--- src/rtl/dcache_responder.sv ---
// Direct-mapped, one-word-per-line, write-through / no-write-allocate data cache
// with zero-latency read hits and a single outstanding backing-memory request.
module dcache_responder #(
  parameter int LINES = 16
) (
  input  logic        ctrl_clk,
  input  logic        ctrl_reset,
  input  logic [31:0] dcache_addr,
  input  logic [31:0] dcache_wdata,
  input  logic        dcache_en,
  input  logic        dcache_wr,
  output logic [31:0] dcache_rdata,
  output logic        dcache_rdy,
  output logic        mem_req,
  output logic        mem_we,
  output logic [31:0] mem_addr,
  output logic [31:0] mem_wdata,
  input  logic [31:0] mem_rdata,
  input  logic        mem_ack
);

  localparam int IDX_W = $clog2(LINES);
  localparam int TAG_W = 30 - IDX_W;

  typedef enum logic [1:0] {
    IDLE  = 2'd0,
    RFILL = 2'd1,
    WTHRU = 2'd2,
    WDONE = 2'd3
  } state_t;

  state_t state, state_nxt;

  logic [LINES-1:0] valid_q;
  logic [TAG_W-1:0] tag_mem  [LINES];
  logic [31:0]      data_mem [LINES];

  logic [29:0]      req_addr_p0;
  logic [31:0]      req_wdata_p0;

  logic [IDX_W-1:0] cur_idx, req_idx;
  logic [TAG_W-1:0] cur_tag, req_tag;
  logic             cur_hit, req_hit;
  logic             latch_req, fill_we, wr_upd;

  // Byte offset within the word carries no information for a word cache.
  logic unused_addr_lsb;
  assign unused_addr_lsb = ^dcache_addr[1:0];

  assign cur_idx = dcache_addr[2 +: IDX_W];
  assign cur_tag = dcache_addr[31 -: TAG_W];
  assign req_idx = req_addr_p0[IDX_W-1:0];
  assign req_tag = req_addr_p0[29 -: TAG_W];

  assign cur_hit = valid_q[cur_idx] && (tag_mem[cur_idx] == cur_tag);
  assign req_hit = valid_q[req_idx] && (tag_mem[req_idx] == req_tag);

  assign dcache_rdata = data_mem[cur_idx];
  assign mem_addr     = {req_addr_p0, 2'b00};
  assign mem_wdata    = req_wdata_p0;

  always_comb begin
    state_nxt  = state;
    dcache_rdy = 1'b0;
    mem_req    = 1'b0;
    mem_we     = 1'b0;
    latch_req  = 1'b0;
    fill_we    = 1'b0;
    wr_upd     = 1'b0;
    unique case (state)
      IDLE: begin
        if (!dcache_en) begin
          dcache_rdy = 1'b1;
        end else if (dcache_wr) begin
          latch_req = 1'b1;
          state_nxt = WTHRU;
        end else if (cur_hit) begin
          dcache_rdy = 1'b1;
        end else begin
          latch_req = 1'b1;
          state_nxt = RFILL;
        end
      end
      RFILL: begin
        mem_req = 1'b1;
        if (mem_ack) begin
          fill_we   = 1'b1;
          state_nxt = IDLE;
        end
      end
      WTHRU: begin
        mem_req = 1'b1;
        mem_we  = 1'b1;
        if (mem_ack) begin
          wr_upd    = req_hit;
          state_nxt = WDONE;
        end
      end
      WDONE: begin
        dcache_rdy = 1'b1;
        state_nxt  = IDLE;
      end
      default: state_nxt = IDLE;
    endcase
  end

  // Control state: FSM and valid bits, cleared asynchronously.
  always_ff @(posedge ctrl_clk or negedge ctrl_reset) begin
    if (!ctrl_reset) begin
      state   <= IDLE;
      valid_q <= '0;
    end else begin
      state <= state_nxt;
      if (fill_we) valid_q[req_idx] <= 1'b1;
    end
  end

  // Request capture and line storage; request is frozen for the whole memory transaction.
  always_ff @(posedge ctrl_clk) begin
    if (latch_req) begin
      req_addr_p0  <= dcache_addr[31:2];
      req_wdata_p0 <= dcache_wdata;
    end
    if (fill_we) begin
      tag_mem[req_idx]  <= req_tag;
      data_mem[req_idx] <= mem_rdata;
    end else if (wr_upd) begin
      data_mem[req_idx] <= req_wdata_p0;
    end
  end

endmodule

--- config.mk ---
export PLATFORM = asap7
export DESIGN_NAME = dcache_responder
export DESIGN_NICKNAME = d
export VERILOG_FILES = /design/src/rtl/dcache_responder.sv
export SDC_FILE = /design/constraint.sdc
export NUM_CORES = 1
export LEC_CHECK = 0
export BUFFER_PORTS_ARGS = -buffer_cell BUFx2_ASAP7_75t_R
export CORE_MARGIN = 1.2
export CORE_UTILIZATION = 35
export CORNER = TC
export DETAILED_ROUTE_END_ITERATION = 10
export HOLD_SLACK_MARGIN = 8.0
export PLACE_DENSITY_LB_ADDON = 0.25
export SETUP_SLACK_MARGIN = 15.0
export SLEW_MARGIN = 20
export SYNTH_ARGS = -nofsm -noshare
export SYNTH_HDL_FRONTEND = slang
export SYNTH_SLANG_ARGS = --single-unit
--- constraint.sdc ---
# times in ps, capacitances in fF
create_clock -name ctrl_clk -period 1340 [get_ports ctrl_clk]
set_input_delay 268 -clock ctrl_clk [delete_from_list [all_inputs] [get_ports ctrl_clk]]
set_output_delay 268 -clock ctrl_clk [all_outputs]
set_load 1 [all_outputs]
==> summary.md, run 1 <==
| Metric | Value |
|---|---|
| CTS tree | `built` |
| Yosys warning total | `1` |
| Crit path buf inv count | `3` |
| Total negative setup slack | `0 ps` |
| Final hold slack | `53.5 ps` |
| Final Cycle Share | `86.3%` |
| Worst hold path class | `flip-flop to flip-flop` |
| Final Wtd Congestion | `0.601` |
| CTS Buffer Depth | `3` |
| Initial Util | `35.3%` |
| Syn Inst Count | `7354` |
| Delay-heaviest family, CP | `compound AO/OA/AOI/OAI gates` |
| Final setup viols | `0` |
| Via count | `72871` |
| Nets | `7065` |
| Sequential share of the synthesized area | `32.8%` |
| Die X | `53.2 µm` |
| First-pass GRT wire length | `42400 µm` |
| DR WL/cell | `4.11 µm` |
| Largest family of logic cells by synthesized area | `compound AO/OA/AOI/OAI gates` |
| Max-cap viol count | `0` |
| Reg-to-reg slack, setup | `378 ps` |
| Sink Count | `1012` |
| Fin Clk Skew | `18.0 ps` |
| Worst path cell trace | `BUFx8 -> INVx4 -> OA211x2 -> AO21x1 -> XNOR2x2 -> AO22x1 -> OR3x1 -> OR5x1 -> OR4x1 -> OR5x1 -> AOI21x1 -> BUFx2` |
| Maximum clock rate | `864 MHz` |
| Core area | `2560 µm²` |
| Asr flop ratio synth | `1.78%` |
| Largest net degree at the start of global routing | `166` |
| HPWL after DPL | `17700 µm` |
| Most common cell after layout, fill and taps aside | `DFFHQNx1` |
| Highest-count cells in the layout ignoring fill and taps | `DFFHQNx1, NAND2x1, AO21x1` |
| Routed Antenna Nets | `0` |
| Synthesized area per cell | `0.123 µm²` |
| Adder-Cell Fraction of Synth Area | `0%` |
| R2r endpoint | `data_mem[2][13]$_DFFE_PP_` |
| Wl on M2 | `11800 µm` |
| Full die area | `2830 µm²` |
| CP Depth | `12` |
| Pre-CTS WS | `212 ps` |
| CTS buffer count | `61` |
| Post-layout min period | `1157 ps` |
| RSZ-0062 raised after global routing | `no` |
| Setup ws final | `183 ps` |
| GRT Util Overall | `12.5%` |
| CP endpoint kind | `primary output` |
| Number of global-route vias before repair | `60677` |
| End of the critical path | `dcache_rdy` |
| Leakage power | `771 nW` |
| Final Hold Fails | `0` |
| Hold bufs inserted after CTS | `0` |
| 1st-iter DRT viols | `1587` |
| Status | `finished clean` |
| Layout area overhead | `2.88%` |
| Simple-Gate Fraction of Synth Area | `24.9%` |
| Critical path's most frequent cell | `OR5x1` |
| H-tree depth | `2` |
| Syn Std Cell Area | `904 µm²` |
| CP Launch Type | `input pin` |
| Worst-path clk slew | `16 ps` |
| Required time of the critical path | `1072 ps` |
| Depth of the worst register-to-register path | `13` |
| Cell Rows | `187` |
| Slew margin rel. | `10.1%` |
| Grt ovf | `0` |
| Crit-path slowest cell | `INVx4` |
| Post-CTS Setup Bufs | `0` |
| VDD IR max | `0.00265 V` |
| Via density | `9.62` |
| Fraction of the mapped netlist area in compound gates | `31.9%` |
| Critical path launch point | `dcache_addr[2]` |
| ANT cells | `0` |
| Ratio of cells with drive above 1 in the final layout | `31.2%` |
| Chip height | `53.2 µm` |
| Pwr/cell area | `5620 nW/µm²` |
| M4 wire length | `3720 µm` |
| Later-pin clock latency in the skew report | `108 ps` |
| Max Transition Viols Final | `0` |
| Resized cells post-CTS | `0` |
| Worst Hold Path Cells | `1` |
| Critical path's largest stage delay | `98 ps` |
| Detailed Routing Iterations Pass 1 | `4` |
| DRT Wirelength | `31100 µm` |
| Crit-path max FO | `79` |
| M3 wire length | `14700 µm` |
| Post-synth top flop | `DFFHQNx1` |
| CP arrival | `889 ps` |
| CTS root buffer | `BUFx16f` |
| FF+latch count, synth | `1012` |
| Top Ports | `200` |
| Synth cell types | `41` |
| IO buf count | `195` |
| Crit Path Class | `input pin to primary output` |
| DRC | `0` |
| Tot Pwr | `5.22 mW` |
| XOR/XNOR Fraction of Synth Area | `0.816%` |
| Least-Margin Pin Slew | `288 ps` |
## routing by layer
metal | GRT usage [%] | part of all wire [%] | vias up
M7 | 0 | 0 | -
M6 | 0 | 0.064 | 2
M5 | 2.37 | 2.8 | 8
M4 | 3.43 | 12 | 462
M3 | 25.2 | 47 | 5769
M2 | 29.9 | 38 | 41941
M1 | - | - | 24689
## state kept, by name, indices dropped and copies added (netlist names), named ones only
signal       flops
state            2
req_addr_p0     30
tag_mem        416
data_mem       512
mem_wdata       32
valid_q         16
## final cells by class
cell class | count | area [µm²]
fillers | 12241 | 1630
multi-input cells | 4947 | 521
flip-flops and latches | 1012 | 297
repair buffers | 349 | 34.0
clock buffers | 96 | 32.8
inverters | 573 | 25.3
well taps | 563 | 16.4
clock inverters | 15 | 2.54
tie cells | 20 | 0.875
## cell families (layout without fill, tap and decap cells)
group / Yosys count / after routing
XOR/XNOR: 46 / 46
AO/OA/AOI/OAI: 2366 / 2366
buffers and inverters: 1393 / 1033
other: 2 / 20
AND/OR/NAND/NOR: 2535 / 2535
flip-flops: 1012 / 1012
## stage by stage
step	utilization, %	instances	cell area (µm²)
finish	36.3	7575	930
detailed placement	34.7	7449	889
CTS	36.1	7560	925
floorplan	-	7372	904
global placement	34.7	7449	889
global route	36.3	7575	930
## where the power goes
group	internal, mW	switching (mW)
combinational	1.12	1.20
sequential	1.62	0.375
clock	0.550	0.360
## cell usage after synthesis (all sizes together), types with 2 or more instances
master     count  area (µm²)
DFFHQN       994         290
NAND2        929        81.3
BUF          820        61.0
AO21         618        54.1
OA211        604        70.5
INV          573        25.1
NOR2         496        43.4
OA21         479        48.9
AND2         423        37.0
AOI221       393        80.2
AND3         253        22.1
OR3          163        14.3
OR2          141        12.3
AO32         104        12.1
OAI21         51        5.95
OR4           50        5.10
XNOR2         38        6.09
AOI21         33        3.85
AO22          29        3.81
OR5           29        3.38
AND4          28        2.86
DFFASRHQN     18        6.82
AO221         12        1.75
NAND3         11        1.76
AOI211         9        1.57
AOI22          9        1.31
AO33           8        1.17
XOR2           8        1.28
AND5           6       0.700
NOR3           6       0.962
AO211          4       0.933
OAI22          4       0.583
OA31           3       0.656
OA33           3       0.437
AO31           2       0.467
## worst min-delay path by stage
| stage | start | to | slack [ps] |
|---|---|---|---|
| 6_report | mem_wdata[13]$_DFFE_PP_ | mem_wdata[13]$_DFFE_PP_ | 53 |
| 5_1_grt | mem_wdata[13]$_DFFE_PP_ | mem_wdata[13]$_DFFE_PP_ | 56 |
| 4_1_cts | mem_wdata[13]$_DFFE_PP_ | mem_wdata[13]$_DFFE_PP_ | 54 |
| 3_5_place_dp | mem_wdata[13]$_DFFE_PP_ | mem_wdata[13]$_DFFE_PP_ | 53 |
| 3_3_place_gp | mem_wdata[13]$_DFFE_PP_ | mem_wdata[13]$_DFFE_PP_ | 52 |
| 2_1_floorplan | mem_wdata[13]$_DFFE_PP_ | mem_wdata[13]$_DFFE_PP_ | 51 |
Power figures use the tool's default switching activity.
==> run 2, diff against run 1 <==
--- a/config.mk
+++ b/config.mk
@@ -5,10 +5,12 @@
 export SDC_FILE = /design/constraint.sdc
 export NUM_CORES = 1
 export LEC_CHECK = 0
+export ABC_CLOCK_PERIOD_IN_PS = 1340
 export BUFFER_PORTS_ARGS = -buffer_cell BUFx2_ASAP7_75t_R
 export CORE_MARGIN = 1.2
 export CORE_UTILIZATION = 35
 export CORNER = TC
+export CTS_BUF_LIST = BUFx4_ASAP7_75t_R BUFx8_ASAP7_75t_R BUFx16f_ASAP7_75t_R
 export DETAILED_ROUTE_END_ITERATION = 10
 export HOLD_SLACK_MARGIN = 8.0
 export PLACE_DENSITY_LB_ADDON = 0.25
==> run 2 against run 1 <==
Register-to-register slack barely moved. Die area unchanged. Critical path depth is the same. Worst hold slack got worse by 0.11 ps. Non-clock buffer count did not move. Sequential power hardly changed. First-iteration DRC count down 4.2%. Cell area decreased by 0.88%. Clock power shrank 18%. Critical path type unchanged. Largest power group unchanged.
==> summary.md, run 2 (synthesized netlist as in run 1, its figures left out) <==
| Metric | Value |
|---|---|
| Routed Antenna Nets | `0 (unchanged)` |
| GR M2 Demand/Resource | `29.9% (about the same)` |
| Pre-CTS WS | `212 ps (unchanged)` |
| Chip height | `53.2 µm (unchanged)` |
| Ratio of cells with drive above 1 in the final layout | `31.2% (unchanged)` |
| Leakage power | `757 nW (-1.9%)` |
| Maximum clock rate | `863 MHz (-0.14%)` |
| Sink Count | `1012 (unchanged)` |
| Worst path cell trace | `BUFx8 -> INVx4 -> AND2x2 -> OA211x2 -> OR4x1 -> XOR2x2 -> AND2x2 -> OR5x1 -> OR4x1 -> OR5x1 -> AOI21x1 -> BUFx2` |
| Most common cell after layout, fill and taps aside | `DFFHQNx1` |
| DRC | `0 (unchanged)` |
| Slew margin rel. | `10.4% (+0.35 points)` |
| Final Wtd Congestion | `0.601 (unchanged)` |
| CP Launch Type | `input pin` |
| Core area | `2560 µm² (unchanged)` |
| Filler instances | `12295 (+0.44%)` |
| Detailed Routing Iterations Pass 1 | `5 (+1)` |
| Top Ports | `200 (unchanged)` |
| CP endpoint kind | `primary output` |
| CTS root buffer | `BUFx16f` |
| GR Util M3 | `25.2% (about the same)` |
| HPWL after DPL | `17700 µm (unchanged)` |
| Required time of the critical path | `1072 ps (about the same)` |
| H-tree depth | `2 (unchanged)` |
| Worst-path clk slew | `16 ps (about the same)` |
| Final Hold Fails | `0 (unchanged)` |
| Largest net degree at the start of global routing | `166 (unchanged)` |
| GR Layer Usage M4 | `3.45% (+0.023 points)` |
| VDD IR max | `0.00264 V (-0.20%)` |
| Nets | `7065 (unchanged)` |
| Max-cap viol count | `0 (unchanged)` |
| Full die area | `2830 µm² (unchanged)` |
| Least-Margin Pin Slew | `287 ps (-1.12 ps)` |
| Status | `finished clean` |
| Final setup viols | `0 (unchanged)` |
| Largest Register | `data_mem` |
| Number of global-route vias before repair | `60678 (+0.0016%)` |
| Post-CTS Setup Bufs | `0 (unchanged)` |
| GR peak layer | `M2` |
| Largest register FFs | `512 (unchanged)` |
| Post-layout min period | `1158 ps (+1.66 ps)` |
| Pwr/cell area | `5490 nW/µm² (-2.3%)` |
| Worst hold path class | `flip-flop to flip-flop` |
| Hold bufs inserted after CTS | `0 (unchanged)` |
| Grt ovf | `0 (unchanged)` |
| Crit-path slowest cell | `INVx4` |
| Via count | `72733 (-0.19%)` |
| Setup ws final | `182 ps (-1.66 ps)` |
| First-pass GRT wire length | `42400 µm (about the same)` |
| CP arrival | `890 ps (+2 ps)` |
| CTS buffer count | `61 (unchanged)` |
| Final Cycle Share | `86.5% (+0.12 points)` |
| DR WL/cell | `4.11 µm (about the same)` |
| Max Transition Viols Final | `0 (unchanged)` |
| Initial Util | `35.3% (unchanged)` |
| Crit-path max FO | `79 (unchanged)` |
| GRT Util Overall | `12.5% (about the same)` |
| CTS tree | `built` |
| Cell Rows | `187 (unchanged)` |
| Layout area overhead | `1.97%` |
| IO buf count | `195 (unchanged)` |
| Highest-count cells in the layout ignoring fill and taps | `DFFHQNx1, NAND2x1, AO21x1` |
| Total negative setup slack | `0 ps (unchanged)` |
| DRT Wirelength | `31100 µm (about the same)` |
| Via density | `9.60 (-0.19%)` |
| Final hold slack | `53.4 ps (-0.113 ps)` |
| Later-pin clock latency in the skew report | `103 ps (-5 ps)` |
| Fin Clk Skew | `18.1 ps (+0.122 ps)` |
| ANT cells | `0 (unchanged)` |
| 1st-iter DRT viols | `1521 (-4.2%)` |
| Die X | `53.2 µm (unchanged)` |
| RSZ-0062 raised after global routing | `no` |
| Crit Path Class | `input pin to primary output` |
| Critical path's largest stage delay | `102 ps (+4 ps)` |
| CTS Buffer Depth | `3 (unchanged)` |
| Resized cells post-CTS | `0 (unchanged)` |
[run 2: power by group]
part / switching (mW) / internal (mW) / total [mW]
Sequential: 0.375 / 1.62 / 1.99
Combinational: 1.19 / 1.12 / 2.32
Clock: 0.359 / 0.386 / 0.745
Total: 1.93 / 3.13 / 5.06
[run 2: critical path, delay by kind of cell]
family | cells | cell delay [ps]
AND/OR/NAND/NOR | 6 | 282
XOR/XNOR | 1 | 32
AO/OA/AOI/OAI | 2 | 77
buffers and inverters | 3 | 166
[run 2: path summary, 6_finish.rpt]
check,startpoint,to,slack (ps),cells after the start
setup / recovery,dcache_addr[2],dcache_rdy,182,12
hold / removal,mem_wdata[13]$_DFFE_PP_,mem_wdata[13]$_DFFE_PP_,53,1
setup reg to reg,flip-flop,data_mem[2][25]$_DFFE_PP_,377,13
hold reg to reg,mem_wdata[13]$_DFFE_PP_,mem_wdata[13]$_DFFE_PP_,53,1
max in group asynchronous,ctrl_reset,state[1]$_DFFE_PN0P_,1126,1
min in group asynchronous,ctrl_reset,valid_q[1]$_DFFE_PN0P_,179,1
[run 2: layer usage]
layer  up-vias  routed length, µm
M4         453               3830
M5           6                862
M2       41774              11700
M6           2                  4
M3        5809              14700
M1       24689                  -
M7           -                  0
[run 2: cell type report]
| type | instances | area [µm²] | share of cell area, % |
|---|---|---|---|
| Clock buffer | 84 | 24.0 | 2.60 |
| Clock inverter | 27 | 3.24 | 0.351 |
| Inverter | 573 | 25.3 | 2.75 |
| Multi-Input combinational cell | 4947 | 521 | 56.5 |
| Sequential cell | 1012 | 297 | 32.2 |
| Tap cell | 563 | 16.4 | 1.78 |
| Tie cell | 20 | 0.875 | 0.0949 |
| Timing Repair Buffer | 349 | 34.0 | 3.69 |
[run 2: through the flow]
| stage | instance area (µm²) | util, % | power (mW) | cells |
|---|---|---|---|---|
| 6_report | 922 | 36.0 | 5.06 | 7575 |
| 2_1_floorplan | 904 | - | 3.93 | 7372 |
| 4_1_cts | 916 | 35.8 | 5.02 | 7560 |
| 3_3_place_gp | 889 | 34.7 | 4.28 | 7449 |
| 5_1_grt | 922 | 36.0 | 5.19 | 7575 |
| 3_5_place_dp | 889 | 34.7 | 4.29 | 7449 |
==> run 3, diff against run 2 <==
--- a/config.mk
+++ b/config.mk
@@ -8,7 +8,7 @@
 export ABC_CLOCK_PERIOD_IN_PS = 1340
 export BUFFER_PORTS_ARGS = -buffer_cell BUFx2_ASAP7_75t_R
 export CORE_MARGIN = 1.2
-export CORE_UTILIZATION = 35
+export CORE_UTILIZATION = 40
 export CORNER = TC
 export CTS_BUF_LIST = BUFx4_ASAP7_75t_R BUFx8_ASAP7_75t_R BUFx16f_ASAP7_75t_R
 export DETAILED_ROUTE_END_ITERATION = 10
==> constraint.sdc (replaced) <==
# times in ps, capacitances in fF
create_clock -name ctrl_clk -period 1340 [get_ports ctrl_clk]
set_input_delay 134 -clock ctrl_clk [delete_from_list [all_inputs] [get_ports ctrl_clk]]
set_output_delay 134 -clock ctrl_clk [all_outputs]
set_load 1 [all_outputs]
==> run 3 against run 2 <==
The flow now finishes with violations (slew limit). Register-to-register slack worse by 80 ps. Power about the same. Sequential share of layout area rose by 0.26 points. Global-route usage is 1.5 points higher. Count of clock-buffer cells in the layout increased by 1. Maximum frequency grew 11%. Setup slack improved by 120 ps. Largest power group unchanged. Cell area fell by 0.80%. Clock power about the same. Clock skew shrank 0.96 ps. Via count increased by 0.70%. First-iteration DRC count grew 2.1%.
==> summary.md, run 3 (synthesized netlist as in run 1, its figures left out) <==
| Metric | Value |
|---|---|
| Max Transition Viols Final | `23 (+23)` |
| Pwr/cell area | `5530 nW/µm² (+0.81%)` |
| Post-CTS Setup Bufs | `0 (unchanged)` |
| M3 wire length | `14500 µm (-1.8%)` |
| CTS tree | `built` |
| Maximum clock rate | `959 MHz (+11%)` |
| DR WL/cell | `4.13 µm (+0.58%)` |
| Final hold slack | `48.7 ps (-4.65 ps)` |
| Delay-heaviest family, CP | `simple AND/OR/NAND/NOR gates` |
| NetSw | `1.92 mW (-0.42%)` |
| Post-route design area | `914 µm² (-0.80%)` |
| M4 wire length | `4250 µm (+11%)` |
| Grt ovf | `0 (unchanged)` |
| First-pass GRT wire length | `41900 µm (-1.2%)` |
| Cell Rows | `175 (-6.4%)` |
| Multi-input logic area | `521 µm² (unchanged)` |
| Crit path buf inv count | `3 (unchanged)` |
| VDD IR max | `0.00249 V (-5.7%)` |
| Highest-count cells in the layout ignoring fill and taps | `DFFHQNx1, NAND2x1, AO21x1` |
| GR Layer Usage M4 | `4.48% (+1.0 points)` |
| CP arrival | `1122 ps (+232 ps)` |
| DP Area | `884 µm² (-0.60%)` |
| CP endpoint kind | `flip-flop` |
| Hold bufs inserted after CTS | `0 (unchanged)` |
| Most common cell after layout, fill and taps aside | `DFFHQNx1` |
| GRT Util Overall | `14.1% (+1.5 points)` |
| Largest Register | `data_mem` |
| Later-pin clock latency in the skew report | `101 ps (-2 ps)` |
| Via density | `9.87 (+2.8%)` |
| Filler instances | `10903 (-11%)` |
| Final Hold Fails | `0 (unchanged)` |
| Worst-path clk slew | `16 ps (about the same)` |
| Layout area overhead | `1.16%` |
| Leakage power | `750 nW (-0.93%)` |
| Nets | `7037 (-0.40%)` |
| Resized cells post-CTS | `0 (unchanged)` |
| Largest register FFs | `512 (unchanged)` |
| GR M2 Demand/Resource | `33.1% (+3.2 points)` |
| Slew margin rel. | `-3.20% (-14 points)` |
| Clock power frac | `14.8% (about the same)` |
| CP Launch Type | `flip-flop` |
| CTS buffer count | `59 (-3.3%)` |
| DRT Wirelength | `30700 µm (-1.4%)` |
| GR Util M3 | `28.3% (+3.1 points)` |
| Worst hold path class | `input pin to async pin` |
| Comb pwr share | `45.6% (-0.2 points)` |
| CTS root buffer | `BUFx16f` |
| Critical path's largest stage delay | `148 ps (+46 ps)` |
| GR peak layer | `M2` |
| Top Ports | `200 (unchanged)` |
| IO buf count | `195 (unchanged)` |
| ANT cells | `0 (unchanged)` |
| Crit Path Class | `flip-flop to flip-flop` |
| Status | `complete, but fails checks` |
| DRC | `0 (unchanged)` |
| Worst path cell trace | `INVx2 -> AND2x2 -> OA211x2 -> OR5x1 -> OR2x2 -> AND5x1 -> AND5x1 -> AO33x2 -> BUFx3 -> NAND2x1 -> BUFx3 -> AOI221x1` |
| Sink Count | `1012 (unchanged)` |
| Switch share | `38.0% (-0.16 points)` |
| Detailed Routing Iterations Pass 1 | `4 (-1)` |
| Reg power frac | `39.6% (about the same)` |
| Crit-path max FO | `55 (-30%)` |
| Required time of the critical path | `1419 ps (+347 ps)` |
| Final Wtd Congestion | `0.602 (+0.17%)` |
| Largest net degree at the start of global routing | `133 (-20%)` |
| Cell-internal power | `3.13 mW (+0.26%)` |
| Number of global-route vias before repair | `60780 (+0.17%)` |
| Die X | `49.9 µm (-6.2%)` |
| Register area | `297 µm² (unchanged)` |
| Full die area | `2490 µm² (-12%)` |
| Ratio of cells with drive above 1 in the final layout | `30.9% (-0.26 points)` |
| Least-Margin Pin Slew | `330 ps (+43.6 ps)` |
| Crit-path slowest cell | `NAND2x1` |
| Core area | `2240 µm² (-12%)` |
| Final setup viols | `0 (unchanged)` |
| Wl on M2 | `11000 µm (-5.7%)` |
| Total negative setup slack | `0 ps (unchanged)` |
| HPWL after DPL | `16900 µm (-4.4%)` |
| Tot Pwr | `5.06 mW (about the same)` |
| Failing checks | `slew limit` |
| Final Cycle Share | `77.8% (-8.6 points)` |
| 1st-iter DRT viols | `1553 (+2.1%)` |
| RSZ-0062 raised after global routing | `no` |
| CTS Buffer Depth | `3 (unchanged)` |
| Max-cap viol count | `0 (unchanged)` |
| H-tree depth | `2 (unchanged)` |
| Initial Util | `40.3% (+5.0 points)` |
| Post-layout min period | `1043 ps (-116 ps)` |
| Via count | `73245 (+0.70%)` |
| Routed Antenna Nets | `0 (unchanged)` |
| Fin Clk Skew | `17.2 ps (-0.956 ps)` |
| Chip height | `49.9 µm (-6.2%)` |
| Post-layout util | `40.8% (+4.8 points)` |
run 3: changes by cell type in the layout (fill, tap and decap cells not counted), sizes merged:
cell	change
INV	+1
CKINVDC	-2
BUF	-25
run 3: power by group through the flow:
| stage | registers [mW] | logic [mW] | clock network, mW |
|---|---|---|---|
| 3_3_place_gp | 2.03 | 2.23 | 0 |
| 3_5_place_dp | 2.03 | 2.25 | 0 |
| 5_1_grt | 2.03 | 2.38 | 0.771 |
| 6_report | 2.00 | 2.31 | 0.746 |
| 4_1_cts | 2.00 | 2.26 | 0.744 |
| 2_1_floorplan | 1.90 | 2.03 | 0 |
run 3: layout make-up:
cell class | count | area share (%)
Inverter | 573 | 2.77
Sequential cell | 1012 | 32.5
Multi-Input combinational cell | 4947 | 57.0
Tap cell | 438 | 1.40
Timing Repair Buffer | 323 | 3.35
Clock buffer | 85 | 2.67
Clock inverter | 26 | 0.270
Tie cell | 20 | 0.0957
run 3: worst register-to-register path: cells and delay by family (launching register included):
kind	cells	stage delay [ps]
simple gates	6	436
buf+inv	3	269
compound gates	3	180
flops	1	139
run 3: worst paths after layout:
check	from	end	slack [ps]	depth (start not counted)
setup / recovery	flip-flop	data_mem[8][22]$_DFFE_PP_	297	12
hold / removal	ctrl_reset	valid_q[8]$_DFFE_PN0P_	49	1
setup reg to reg	flip-flop	data_mem[8][22]$_DFFE_PP_	297	12
hold reg to reg	mem_wdata[13]$_DFFE_PP_	mem_wdata[13]$_DFFE_PP_	52	1
max in group asynchronous	ctrl_reset	valid_q[7]$_DFFE_PN0P_	1259	1
min in group ctrl_clk	mem_wdata[13]$_DFFE_PP_	mem_wdata[13]$_DFFE_PP_	52	1
run 3: routing by layer:
| layer | vias to the layer above | share of wire, % |
|---|---|---|
| M7 | - | 0 |
| M6 | 0 | 0.062 |
| M5 | 8 | 3.0 |
| M4 | 590 | 14 |
| M3 | 6171 | 47 |
| M2 | 41841 | 36 |
| M1 | 24635 | - |
run 3: metrics by stage:
step / instances / setup WS (ps)
floorplan: 7372 / 642
global placement: 7299 / 350
CTS: 7414 / 345
finish: 7424 / 297
detailed placement: 7303 / 346
global route: 7424 / 298
